File: config.mk
export PLATFORM = asap7
export DESIGN_NAME = cpu_param
export DESIGN_NICKNAME = d
export VERILOG_FILES = /design/src/rtl/cpu_param.sv
export SDC_FILE = /design/constraint.sdc
export NUM_CORES = 1
export LEC_CHECK = 0
export ABC_AREA = 1
export BUFFER_PORTS_ARGS = -buffer_cell BUFx2_ASAP7_75t_R
export CAP_MARGIN = 0
export CELL_PAD_IN_SITES_DETAIL_PLACEMENT = 1
export CELL_PAD_IN_SITES_GLOBAL_PLACEMENT = 1
export CORE_MARGIN = 2.5
export CORE_UTILIZATION = 50
export CORNER = TC
export DETAILED_ROUTE_END_ITERATION = 12
export PLACE_DENSITY = 0.84
export SKIP_LAST_GASP = 1
export SLEW_MARGIN = 0
export SYNTH_ARGS = -nofsm -noshare
export SYNTH_HDL_FRONTEND = slang
export SYNTH_SLANG_ARGS = --single-unit
File: constraint.sdc
# times in ps, capacitances in fF
create_clock -name clk -period 470 [get_ports clk]
set_input_delay 23.5 -clock clk [delete_from_list [all_inputs] [get_ports clk]]
set_output_delay 23.5 -clock clk [all_outputs]
set_load 0.5 [all_outputs]
File: src/rtl/cpu_param.sv
// Multi-cycle 8-register CPU with a parameterised datapath and a fixed 16-bit instruction word.
// Define CPU_ILLEGAL_TRAP_EN to trap on illegal encodings; otherwise they execute as NOP.
module cpu_param #(
  parameter int DATA_W = 16
) (
  input  logic              clk,
  input  logic              reset,
  input  logic              s,
  input  logic              load,
  input  logic [15:0]       in,
  output logic [DATA_W-1:0] out,
  output logic              N,
  output logic              V,
  output logic              Z,
  output logic              w,
  output logic              err
);

  typedef enum logic [2:0] {
    WAIT, DECODE, GETA, GETB, EXEC, WRITEREG, WRITEIMM, TRAP
  } state_t;

  state_t state, next_state;

  logic [15:0]              ir;
  logic [15:0]              instr;
  logic signed [DATA_W-1:0] regs [8];
  logic signed [DATA_W-1:0] a_reg, b_reg;
  logic signed [DATA_W-1:0] shifted, alu, diff, imm_ext;
  logic signed [7:0]        imm8;
  logic [2:0]               opc, rn, rd, rm;
  logic [1:0]               op, sh;
  logic                     is_movi, is_movr, is_alu, is_cmp, is_mvn;

  function automatic logic signed [DATA_W-1:0] shift_op(
    input logic signed [DATA_W-1:0] x,
    input logic [1:0]               amt
  );
    case (amt)
      2'b01:   shift_op = x <<< 1;
      2'b10:   shift_op = $signed($unsigned(x) >> 1);
      2'b11:   shift_op = x >>> 1;
      default: shift_op = x;
    endcase
  endfunction

  function automatic logic sub_ovf(
    input logic signed [DATA_W-1:0] x,
    input logic signed [DATA_W-1:0] y,
    input logic signed [DATA_W-1:0] d
  );
    sub_ovf = (x[DATA_W-1] != y[DATA_W-1]) && (d[DATA_W-1] != x[DATA_W-1]);
  endfunction

  // Decode works from the snapshot so IR can be reloaded mid-instruction
  assign opc     = instr[15:13];
  assign op      = instr[12:11];
  assign rn      = instr[10:8];
  assign rd      = instr[7:5];
  assign sh      = instr[4:3];
  assign rm      = instr[2:0];
  assign imm8    = instr[7:0];
  assign imm_ext = DATA_W'(imm8);

  assign is_movi = (opc == 3'b110) && (op == 2'b10);
  assign is_movr = (opc == 3'b110) && (op == 2'b00);
  assign is_alu  = (opc == 3'b101);
  assign is_cmp  = is_alu && (op == 2'b01);
  assign is_mvn  = is_alu && (op == 2'b11);

  assign shifted = shift_op(b_reg, sh);
  assign diff    = a_reg - shifted;

  always_comb begin
    alu = shifted;
    if (is_alu) begin
      case (op)
        2'b00:   alu = a_reg + shifted;
        2'b01:   alu = diff;
        2'b10:   alu = a_reg & shifted;
        default: alu = ~shifted;
      endcase
    end
  end

  always_ff @(posedge clk) begin
    if (reset) state <= WAIT;
    else       state <= next_state;
  end

  always_comb begin
    next_state = state;
    case (state)
      WAIT:     if (s) next_state = DECODE;
      DECODE: begin
        if (is_movi)                  next_state = WRITEIMM;
        else if (is_movr || is_mvn)   next_state = GETB;
        else if (is_alu)              next_state = GETA;
        else
`ifdef CPU_ILLEGAL_TRAP_EN
                                      next_state = TRAP;
`else
                                      next_state = WAIT;
`endif
      end
      GETA:     next_state = GETB;
      GETB:     next_state = EXEC;
      EXEC:     next_state = is_cmp ? WAIT : WRITEREG;
      WRITEREG: next_state = WAIT;
      WRITEIMM: next_state = WAIT;
      TRAP:     next_state = TRAP;
      default:  next_state = WAIT;
    endcase
  end

  always_comb begin
    w = (state == WAIT);
  end

  always_ff @(posedge clk) begin
    if (reset) begin
      ir  <= '0;
      out <= '0;
      N   <= 1'b0;
      V   <= 1'b0;
      Z   <= 1'b0;
    end else begin
      if (load) ir <= in;
      if (state == EXEC) begin
        out <= $unsigned(alu);
        if (is_cmp) begin
          N <= diff[DATA_W-1];
          Z <= (diff == '0);
          V <= sub_ovf(a_reg, shifted, diff);
        end
      end
    end
  end

  // Register file and operand latches carry no reset; writes are blocked on a reset edge
  always_ff @(posedge clk) begin
    if (state == WAIT && s) instr <= ir;
    if (state == GETA)      a_reg <= regs[rn];
    if (state == GETB)      b_reg <= regs[rm];
    if (!reset && state == WRITEREG) regs[rd] <= $signed(out);
    if (!reset && state == WRITEIMM) regs[rn] <= imm_ext;
  end

`ifdef CPU_ILLEGAL_TRAP_EN
  always_ff @(posedge clk) begin
    if (reset)                                              err <= 1'b0;
    else if (state == DECODE && !(is_movi || is_movr || is_alu)) err <= 1'b1;
  end
`else
  assign err = 1'b0;
`endif

endmodule

==> flow_summary.ini, run 1 <==
[critical_path]
cp.arrival_ps = 543
end_kind = register
crit_type = reg -> reg
rr_worst_depth = 18
cp_max_fo = 6
cp-startpoint = instr[3]
required_ps = 561
crit_path_start_kind = register
regToRegEndpoint = Z
reg2reg_from = instr[3]
rrSetupSlack_ps = 17

[timing]
hold_viol = 0
tightest_slew_ps = 274
finalClockSkew_ps = 8.01
period_share_pct = 96.3
setup_ws_ps = 17.4
fin_crit_ps = 453
slew_headroom_pct = 14.3
report.final.slew_viol_count = 0
timing.hold.ws_ps = 7.09
rsz0062_at_grt = no
tns_ps = 0
setup_viol = 0
timing.fmax_ghz = 2.21

[global_route]
grt_pass1_vias = 14611
grtUsageTotal_pct = 10.1
grt_use_m4_pct = 1.54
overflow = 0
grt_pass1_wl_um = 8170
grt_max_degree = 67
use_m3_pct = 22.1
gr-usage-m2_pct = 23.4
top_usage_layer = M2

[floorplan]
core_area_sq_um = 394
die_h_um = 25.1
row_count = 73
die_x_um = 25.1
dieArea_sq_um = 628
io_pins = 41
initial_core_util_pct = 51.1

[yosys]
synthArstFlopShare_pct = 0
synth_flop_cell = DFFHQNx1
netlist_instances = 1729
ys_warn_count = 1
syn_avg_cell_area_sq_um = 0.116
yosysUniqueCellTypes = 35
yosysSeqAreaShare_pct = 31.0
syn-cell-area_sq_um = 201
synth-seq-cells = 214
synth_fp_nets = 1750

[placed_design]
gp_congestion = 0.603
dp.cells = 1847
dp_slack_ps = 18.0
port_buffers = 39
dp_hpwl_um = 3640

[min_path]
min_from = in[5]
min_delay_path_depth = 5
min_to = ir[5]
hold_path.class = in -> reg

[layout]
antenna_cells = 0
regMostFlops = regs
layout.nets = 1811
final_util_pct = 54.6
areaGrowthSynthToFinish_pct = 6.86
drive_above_1_share_pct = 18.0
largest_reg_flops = 128
stdcell_count = 1956

[clocking]
clock_latency_ps = 101
clk_pin_slew_ps = 16
cts_made_buffers = 27
cts_tree = done
clkSinkCount = 214
htree_num_levels = 1
cts_root_buf = BUFx4
clock_path_buffers = 3

[route]
drtIter0Drc = 303
wirelength_um = 5400
ant_nets = 0
drc = 0
routedWlPerCell_um = 2.76
dr.pass1.iters = 4
vias = 15751
vias_per_cell = 8.05

[pwr]
peakVddDrop_mv = 3.59
p_per_area_mw_per_mm2 = 11500
p_leak_uw = 0.189

[flow_run]
max_cap_viol_count = 0

[status]
status = complete, no violations
-- synthesized netlist by cell type, drive strengths merged (23+ instances only) --
library cell    n  area share (%)
AND2           47             2.1
AND3           44             1.9
AO21          465              20
AOI21          86             5.0
BUF           105             4.1
DFFHQN        214              31
INV           150             3.4
NAND2         143             6.6
NAND3          23             2.0
NOR2          241              11
OA21           24             1.2
OAI21          94             5.4
OAI22          33             2.4
-- critical path, cell delays in order (launching register included) --
cell and delay [ps]:
DFFHQNx1 84, INVx3 20, NAND2x2 15, BUFx3 29, NOR2x1 24, NOR2x1 25, NAND2x1 19, NAND2x1 34
NOR2x2 23, INVx1 19, NOR2x1 16, NAND3x1 22, INVx1 15, OAI21x1 15, NAND2x1 18, NAND2x1 19
NOR2x1 15, NAND2x1 16, AOI21x1 11
-- worst max-delay path by stage --
| stage | slack (ps) | end | depth (start not counted) |
|---|---|---|---|
| floorplan | 31 | Z | 19 |
| global placement | 25 | Z | 17 |
| detailed placement | 18 | Z | 17 |
| CTS | 15 | Z | 17 |
| global route | 0.5 | Z | 18 |
| finish | 17 | Z | 18 |
-- per-stage QoR --
stage	power (uW)	area, sq um
final	2470	215
after global routing	2550	215
after CTS	2460	215
after detailed placement	2010	204
after global placement	1990	204
after floorplan	1860	201
-- cell type report --
| class | count | area (sq um) |
|---|---|---|
| clock buffer | 45 | 6.43 |
| clock inverter | 4 | 0.350 |
| fill | 2877 | 179 |
| inverter | 150 | 6.78 |
| multi-input combinational | 1259 | 124 |
| sequential | 214 | 62.4 |
| tap | 146 | 4.26 |
| tie | 1 | 0.0437 |
| timing repair buffer | 137 | 10.9 |
-- repair_timing --
action                                 CTS  global route
gates resized for setup                  0             0
endpoints found under the hold margin   40             1
setup endpoints to repair                0             2
setup buffers                            0             1
hold buffers                            58             1
-- cells by family after synthesis --
group	count (synthesis)	synth area share (%)
compound gates	730	36.2
xor+xnor	17	1.36
fa+ha+maj	2	0.167
buf+inv	255	7.41
flops	214	31.0
other cells	1	0.0217
simple gates	510	23.8
-- metal layers --
layer,vias to the layer above,wire [um],share of wire (%)
M3,895,2750,51
M5,0,119,2.2
M6,0,0,0
M7,-,0,0
M4,110,523,9.7
M2,8801,2000,37
M1,5945,-,-
-- cell usage in the layout, fill, tap and decap left out, types with 9 or more instances in the layout --
| master | instances |
|---|---|
| DFFHQNx1 | 212 |
| INVx1 | 142 |
| AND3x1 | 44 |
| OAI22x1 | 33 |
| AO21x1 | 464 |
| NAND2x2 | 12 |
| OA211x2 | 16 |
| NAND2x1 | 131 |
| BUFx2 | 106 |
| XOR2x2 | 16 |
| BUFx8 | 24 |
| BUFx3 | 33 |
| OA21x2 | 24 |
| AOI21x1 | 86 |
| OAI21x1 | 94 |
| AND2x2 | 46 |
| NAND3x1 | 21 |
| NOR2x1 | 233 |
| OR3x1 | 9 |
-- report_power, final --
group	switching [uW]	total [uW]	internal (uW)	leakage, uW
combinational	826	1310	485	0.134
sequential	77.4	704	627	0.0465
clock	205	458	252	0.00875
total	1110	2470	1360	0.189
(Power assumes the default switching activity.)
==> inputs of run 2 (changes only) <==
--- a/config.mk
+++ b/config.mk
@@ -5,7 +5,6 @@
 export SDC_FILE = /design/constraint.sdc
 export NUM_CORES = 1
 export LEC_CHECK = 0
-export ABC_AREA = 1
 export BUFFER_PORTS_ARGS = -buffer_cell BUFx2_ASAP7_75t_R
 export CAP_MARGIN = 0
 export CELL_PAD_IN_SITES_DETAIL_PLACEMENT = 1
@@ -15,6 +14,7 @@
 export CORNER = TC
 export DETAILED_ROUTE_END_ITERATION = 12
 export PLACE_DENSITY = 0.84
+export REMOVE_ABC_BUFFERS = 1
 export SKIP_LAST_GASP = 1
 export SLEW_MARGIN = 0
 export SYNTH_ARGS = -nofsm -noshare
==> run 2 against run 1 <==
Compared with the run above:
- wire length shrank 2.2%
- sequential power rose by 2%
- worst hold slack got worse by 1.3 ps
- via count up 3.1%
- non-clock buffer count rose by 63
- sequential share of layout area shrank 1.4 points
- largest power group unchanged
==> flow_summary.ini, run 2 <==
[layout]
largest_reg_flops = 128
areaGrowthSynthToFinish_pct = 8.42
final_common_cell = NAND2x1
regMostFlops = regs
layout.nets = 1887
layout_common_cells = 255 x NAND2x1, 210 x DFFHQNx1, 210 x AO21x1
antenna_cells = 0
fin_area_sq_um = 226
drive_above_1_share_pct = 37.5

[pwr]
peakVddDrop_mv = 4.02
p_sw_share_pct = 37.7
p_int_uw = 1640
p_leak_uw = 0.203
p_seq_share_pct = 27.1
pwr-share-comb_pct = 56.6
power.total_uw = 2640
switching_power_uw = 995
p_per_area_mw_per_mm2 = 11700
clock_power_share_pct = 16.3

[min_path]
min_from = in[5]
hold_path.class = in -> reg

[floorplan]
row_count = 74
dieArea_sq_um = 647
io_pins = 41
initial_core_util_pct = 51.3
die_x_um = 25.4
core_area_sq_um = 407
die_h_um = 25.4

[yosys]
netlist_top_cells_area = DFFHQNx1 30%, NAND2x1 11%, AO21x1 8.8%
synth_top_cell_by_area = DFFHQNx1
synthTopCellsByCount = 255 x NAND2x1, 214 x DFFHQNx1, 211 x AO21x1
synthArstFlopShare_pct = 0
syn-cell-area_sq_um = 209
yosysSeqAreaShare_pct = 29.9
synth_top_area_share_pct = 29.9
synth_most_common_cell = NAND2x1
synth_flop_cell = DFFHQNx1
syn_avg_cell_area_sq_um = 0.118
ys_warn_count = 1
yosysUniqueCellTypes = 43
synth-seq-cells = 214
netlist_instances = 1768

[critical_path]
cp.arrival_ps = 551
slowest_delay_ps = 62
crit_slowest_cell = DFFHQNx1
critPathBufInv = 1
critPathTopFamily = compound AO/OA/AOI/OAI gates
required_ps = 554
crit_path_start_kind = register
end_kind = register
crit_type = reg -> reg
reg2reg_from = instr[4]
path_cells = OR2x2 -> OA31x2 -> OR2x2 -> FAx1 -> AND2x2 -> OA211x2 -> OAI22x1 -> OA211x2 -> BUFx3 -> AO211x2 -> OR4x1 -> NAND3x1 -> AO21x1 -> AO221x1 -> AO32x1
cp_max_fo = 3
cp-startpoint = instr[4]

[timing]
setup_ws_ps = 3.26
rsz0062_at_grt = yes
hold_viol = 0
slew_headroom_pct = 18.0
tightest_slew_ps = 263
tns_ps = 0
period_share_pct = 99.3
timing.hold.ws_ps = 5.77
timing.fmax_ghz = 2.14
report.final.slew_viol_count = 0
finalClockSkew_ps = 8.11
setup_viol = 0
fin_crit_ps = 467

[route]
wirelength_um = 5280
vias_per_cell = 8.00
routedWlPerCell_um = 2.60
drtIter0Drc = 326
vias = 16243
drc = 0
dr.pass1.iters = 4
ant_nets = 0

[clocking]
cts_tree = done
cts_root_buf = BUFx4
cts_made_buffers = 27
clk_pin_slew_ps = 16
clock_path_buffers = 3
htree_num_levels = 1
clkSinkCount = 214
clock_latency_ps = 102

[placed_design]
dp_hpwl_um = 3580
dpl_cell_area_sq_um = 215
dp_slack_ps = -22.4
gp_congestion = 0.609
port_buffers = 39

[global_route]
grt_pass1_wl_um = 8010
grt_pass1_vias = 14947
grt_max_degree = 82
overflow = 0
grtUsageTotal_pct = 9.44

[flow_run]
max_cap_viol_count = 0

[status]
status = complete, no violations
==> run 2: worst paths after layout <==
check / slack [ps] / end / depth (start not counted)
max: 3 / out[12] / 15
min: 6 / ir[5] / 5
max reg2reg: 3 / out[12] / 15
min reg2reg: 64 / instr[13] / 2
==> run 2: routing by layer <==
metal,GRT usage (%),vias up,wire [um]
M7,0,-,0
M1,-,6260,-
M5,1.66,0,126
M3,20.5,880,2680
M4,1.61,97,521
M6,0,0,0
M2,21.5,9006,1950
==> run 2: power groups by stage <==
stage | combinational [uW] | clock (uW) | sequential [uW]
after global routing | 1550 | 452 | 719
after detailed placement | 1450 | 0 | 731
after CTS | 1470 | 430 | 714
after global placement | 1430 | 0 | 728
after floorplan | 1130 | 0 | 778
final | 1490 | 429 | 715
==> run 2: repair_timing <==
item                                   4_1_cts  5_1_grt
gates resized for setup                      1        8
hold buffers                                54        7
endpoints found under the hold margin       26        7
pin swaps                                    8       12
setup buffers                                3        2
setup endpoints to repair                    2        6
==> run 2: worst reg2reg max path, delay by kind of cell, from the launching register on <==
family	cells	stage delay (ps)
AOI/OAI and AO/OA	8	202
buffers and inverters	1	22
and+or+nand+nor	5	139
DFF	1	62
adders and majority gates	1	26
==> run 2: cells by family after synthesis <==
kind of cell             count (synthesis)  synth area share (%)
adder cells (fa/ha/maj)                 19                  1.23
buffers and inverters                  265                  7.56
flip-flops                             214                  29.9
AO/OA/AOI/OAI                          607                  31.8
XOR/XNOR                                36                  2.78
AND/OR/NAND/NOR                        626                  26.7
other                                    1                0.0210
==> run 2: final cells by class <==
cell class              instances  area (sq um)
clock buffers                  44          6.05
clock inverters                 1        0.0729
fillers                      2945           180
inverters                     134          5.92
multi-input cells            1288           131
flip-flops and latches        214          62.5
well taps                     148          4.32
tie cells                       1        0.0437
repair buffers                200          16.7
==> run 2: through the flow <==
| step | cells | util, % |
|---|---|---|
| detailed placement | 1920 | 52.9 |
| floorplan | 1637 | - |
| finish | 2030 | 55.6 |
| global placement | 1920 | 52.9 |
| global route | 2030 | 55.6 |
| CTS | 2021 | 55.4 |
==> inputs of run 3 (changes only) <==
--- a/config.mk
+++ b/config.mk
@@ -15,6 +15,7 @@
 export DETAILED_ROUTE_END_ITERATION = 12
 export PLACE_DENSITY = 0.84
 export REMOVE_ABC_BUFFERS = 1
+export SETUP_SLACK_MARGIN = 20.0
 export SKIP_LAST_GASP = 1
 export SLEW_MARGIN = 0
 export SYNTH_ARGS = -nofsm -noshare
==> run 3 against run 2 <==
Compared with the run above:
- via count rose by 0.43%
- maximum frequency rose by 0.15%
- first-iteration DRC count up 5.2%
- highest routed layer unchanged
- design area up 0.89%
- count of clock-buffer cells in the layout is the same
- largest power group unchanged
- clock skew shrank 0.35 ps
- flip-flop and latch count unchanged
- worst setup slack better by 0.68 ps
- final cell count up 0.69%
- sequential power about the same
- register-to-register slack about the same
==> flow_summary.ini, run 3 (synthesis gave the netlist of run 2 again) <==
[pwr]
p_leak_uw = 0.206
power.total_uw = 2670
peakVddDrop_mv = 4.03
p_per_area_mw_per_mm2 = 11700

[layout]
regMostFlops = regs
drive_above_1_share_pct = 38.2
antenna_cells = 0
fin_area_sq_um = 228
stdcell_count = 2044
layout_common_cells = 255 x NAND2x1, 210 x DFFHQNx1, 208 x AO21x1
largest_reg_flops = 128
areaGrowthSynthToFinish_pct = 9.38
final_common_cell = NAND2x1
layout.nets = 1901
fillCellCount = 2954

[route]
m4WireLength_um = 523
m2_length_um = 1960
drc = 0
vias_per_cell = 7.98
wirelength_um = 5340
dr_wl_m3_um = 2730
ant_nets = 0
dr.pass1.iters = 4
routedWlPerCell_um = 2.61
vias = 16313
drtIter0Drc = 343

[clocking]
cts_made_buffers = 27
htree_num_levels = 1
cts_tree = done
clock_path_buffers = 3
cts_root_buf = BUFx4
clkSinkCount = 214
clk_pin_slew_ps = 16
clock_latency_ps = 102

[timing]
setup_viol = 0
report.final.slew_viol_count = 0
period_share_pct = 99.2
timing.fmax_ghz = 2.15
timing.hold.ws_ps = 6.07
fin_crit_ps = 466
rsz0062_at_grt = yes
slew_headroom_pct = 13.4
tightest_slew_ps = 277
finalClockSkew_ps = 7.76
hold_viol = 0

[floorplan]
die_x_um = 25.4
die_h_um = 25.4
initial_core_util_pct = 51.3
row_count = 74
io_pins = 41
dieArea_sq_um = 647
core_area_sq_um = 407

[min_path]
hold_path.class = in -> reg
min_delay_path_depth = 5
min_to = ir[15]
min_from = in[15]

[critical_path]
rrSetupSlack_ps = 4
crit_path_start_kind = register
cp_max_fo = 7
end_kind = register
rr_worst_depth = 15
crit_type = reg -> reg
cpMostUsedCell = BUFx3
path_cells = BUFx3 -> BUFx6f -> BUFx12f -> BUFx3 -> NAND2x1 -> OA211x2 -> AO21x2 -> XNOR2x1 -> BUFx3 -> OR4x1 -> AND4x1 -> NAND3x1 -> AO21x1 -> AO221x1 -> AO32x1
required_ps = 555
slowest_delay_ps = 68
reg2reg_from = instr[3]
regToRegEndpoint = out[12]
crit_slowest_cell = DFFHQNx1
cp.arrival_ps = 551

[placed_design]
dpl_cell_area_sq_um = 215
port_buffers = 39
dp.cells = 1920
dp_hpwl_um = 3580
gp_congestion = 0.609

[global_route]
grtUsageTotal_pct = 9.42
overflow = 0
grt_pass1_vias = 14927
grt_pass1_wl_um = 7990
grt_max_degree = 82

[flow_run]
max_cap_viol_count = 0

[status]
status = complete, no violations
run 3: cell type report:
class / instances / area [sq um] / share of cell area, %
Tap cell: 148 / 4.32 / 1.89
Clock inverter: 1 / 0.0729 / 0.0319
Tie cell: 1 / 0.0437 / 0.0192
Timing Repair Buffer: 214 / 18.5 / 8.09
Multi-Input combinational cell: 1288 / 131 / 57.4
Clock buffer: 44 / 6.05 / 2.65
Sequential cell: 214 / 62.5 / 27.4
Inverter: 134 / 5.92 / 2.59
run 3: metal layers:
metal	global-route usage (%)	share of wire, %
M3	20.5	51
M2	21.6	37
M4	1.49	9.8
M6	0	0
M5	1.66	2.3
M7	0	0
run 3: report_power, final:
part / switching, uW / internal (uW) / total (uW)
sequential: 86.2 / 630 / 717
combinational: 724 / 800 / 1520
clock: 196 / 234 / 430
total: 1010 / 1660 / 2670
run 3: worst max-delay path: cells and delay by family (launching register included):
family / cells / cell delay, ps
AOI/OAI and AO/OA: 5 / 141
DFF: 1 / 68
buffers and inverters: 5 / 117
and+or+nand+nor: 4 / 83
xor gates and xnor gates: 1 / 34
run 3: worst max-delay path by stage:
| stage | from | cells after the start | endpoint | slack [ps] |
|---|---|---|---|---|
| floorplan | instr[8] | 6 | regs[7][15] | -192 |
| global placement | instr[3] | 13 | Z | -15 |
| detailed placement | instr[3] | 13 | Z | -22 |
| CTS | instr[4] | 13 | Z | 6 |
| global route | instr[3] | 13 | Z | -9 |
| finish | instr[3] | 15 | out[12] | 4 |
run 3: stage by stage:
| step | utilization (%) | setup slack [ps] | TNS, ps |
|---|---|---|---|
| 2_1_floorplan | - | -192 | -18452 |
| 3_3_place_gp | 52.9 | -15.3 | -15.3 |
| 3_5_place_dp | 52.9 | -22.4 | -25.9 |
| 4_1_cts | 55.5 | 5.70 | 0 |
| 5_1_grt | 56.1 | -9.01 | -18.0 |
| 6_report | 56.1 | 3.93 | 0 |
run 3: timing repair:
action,CTS,global route
hold endpoints to repair,26,8
gates resized for setup,7,16
endpoints found under the setup margin,10,12
hold buffers,54,8
cloned,0,2
pin swaps,14,23
setup buffers,4,11
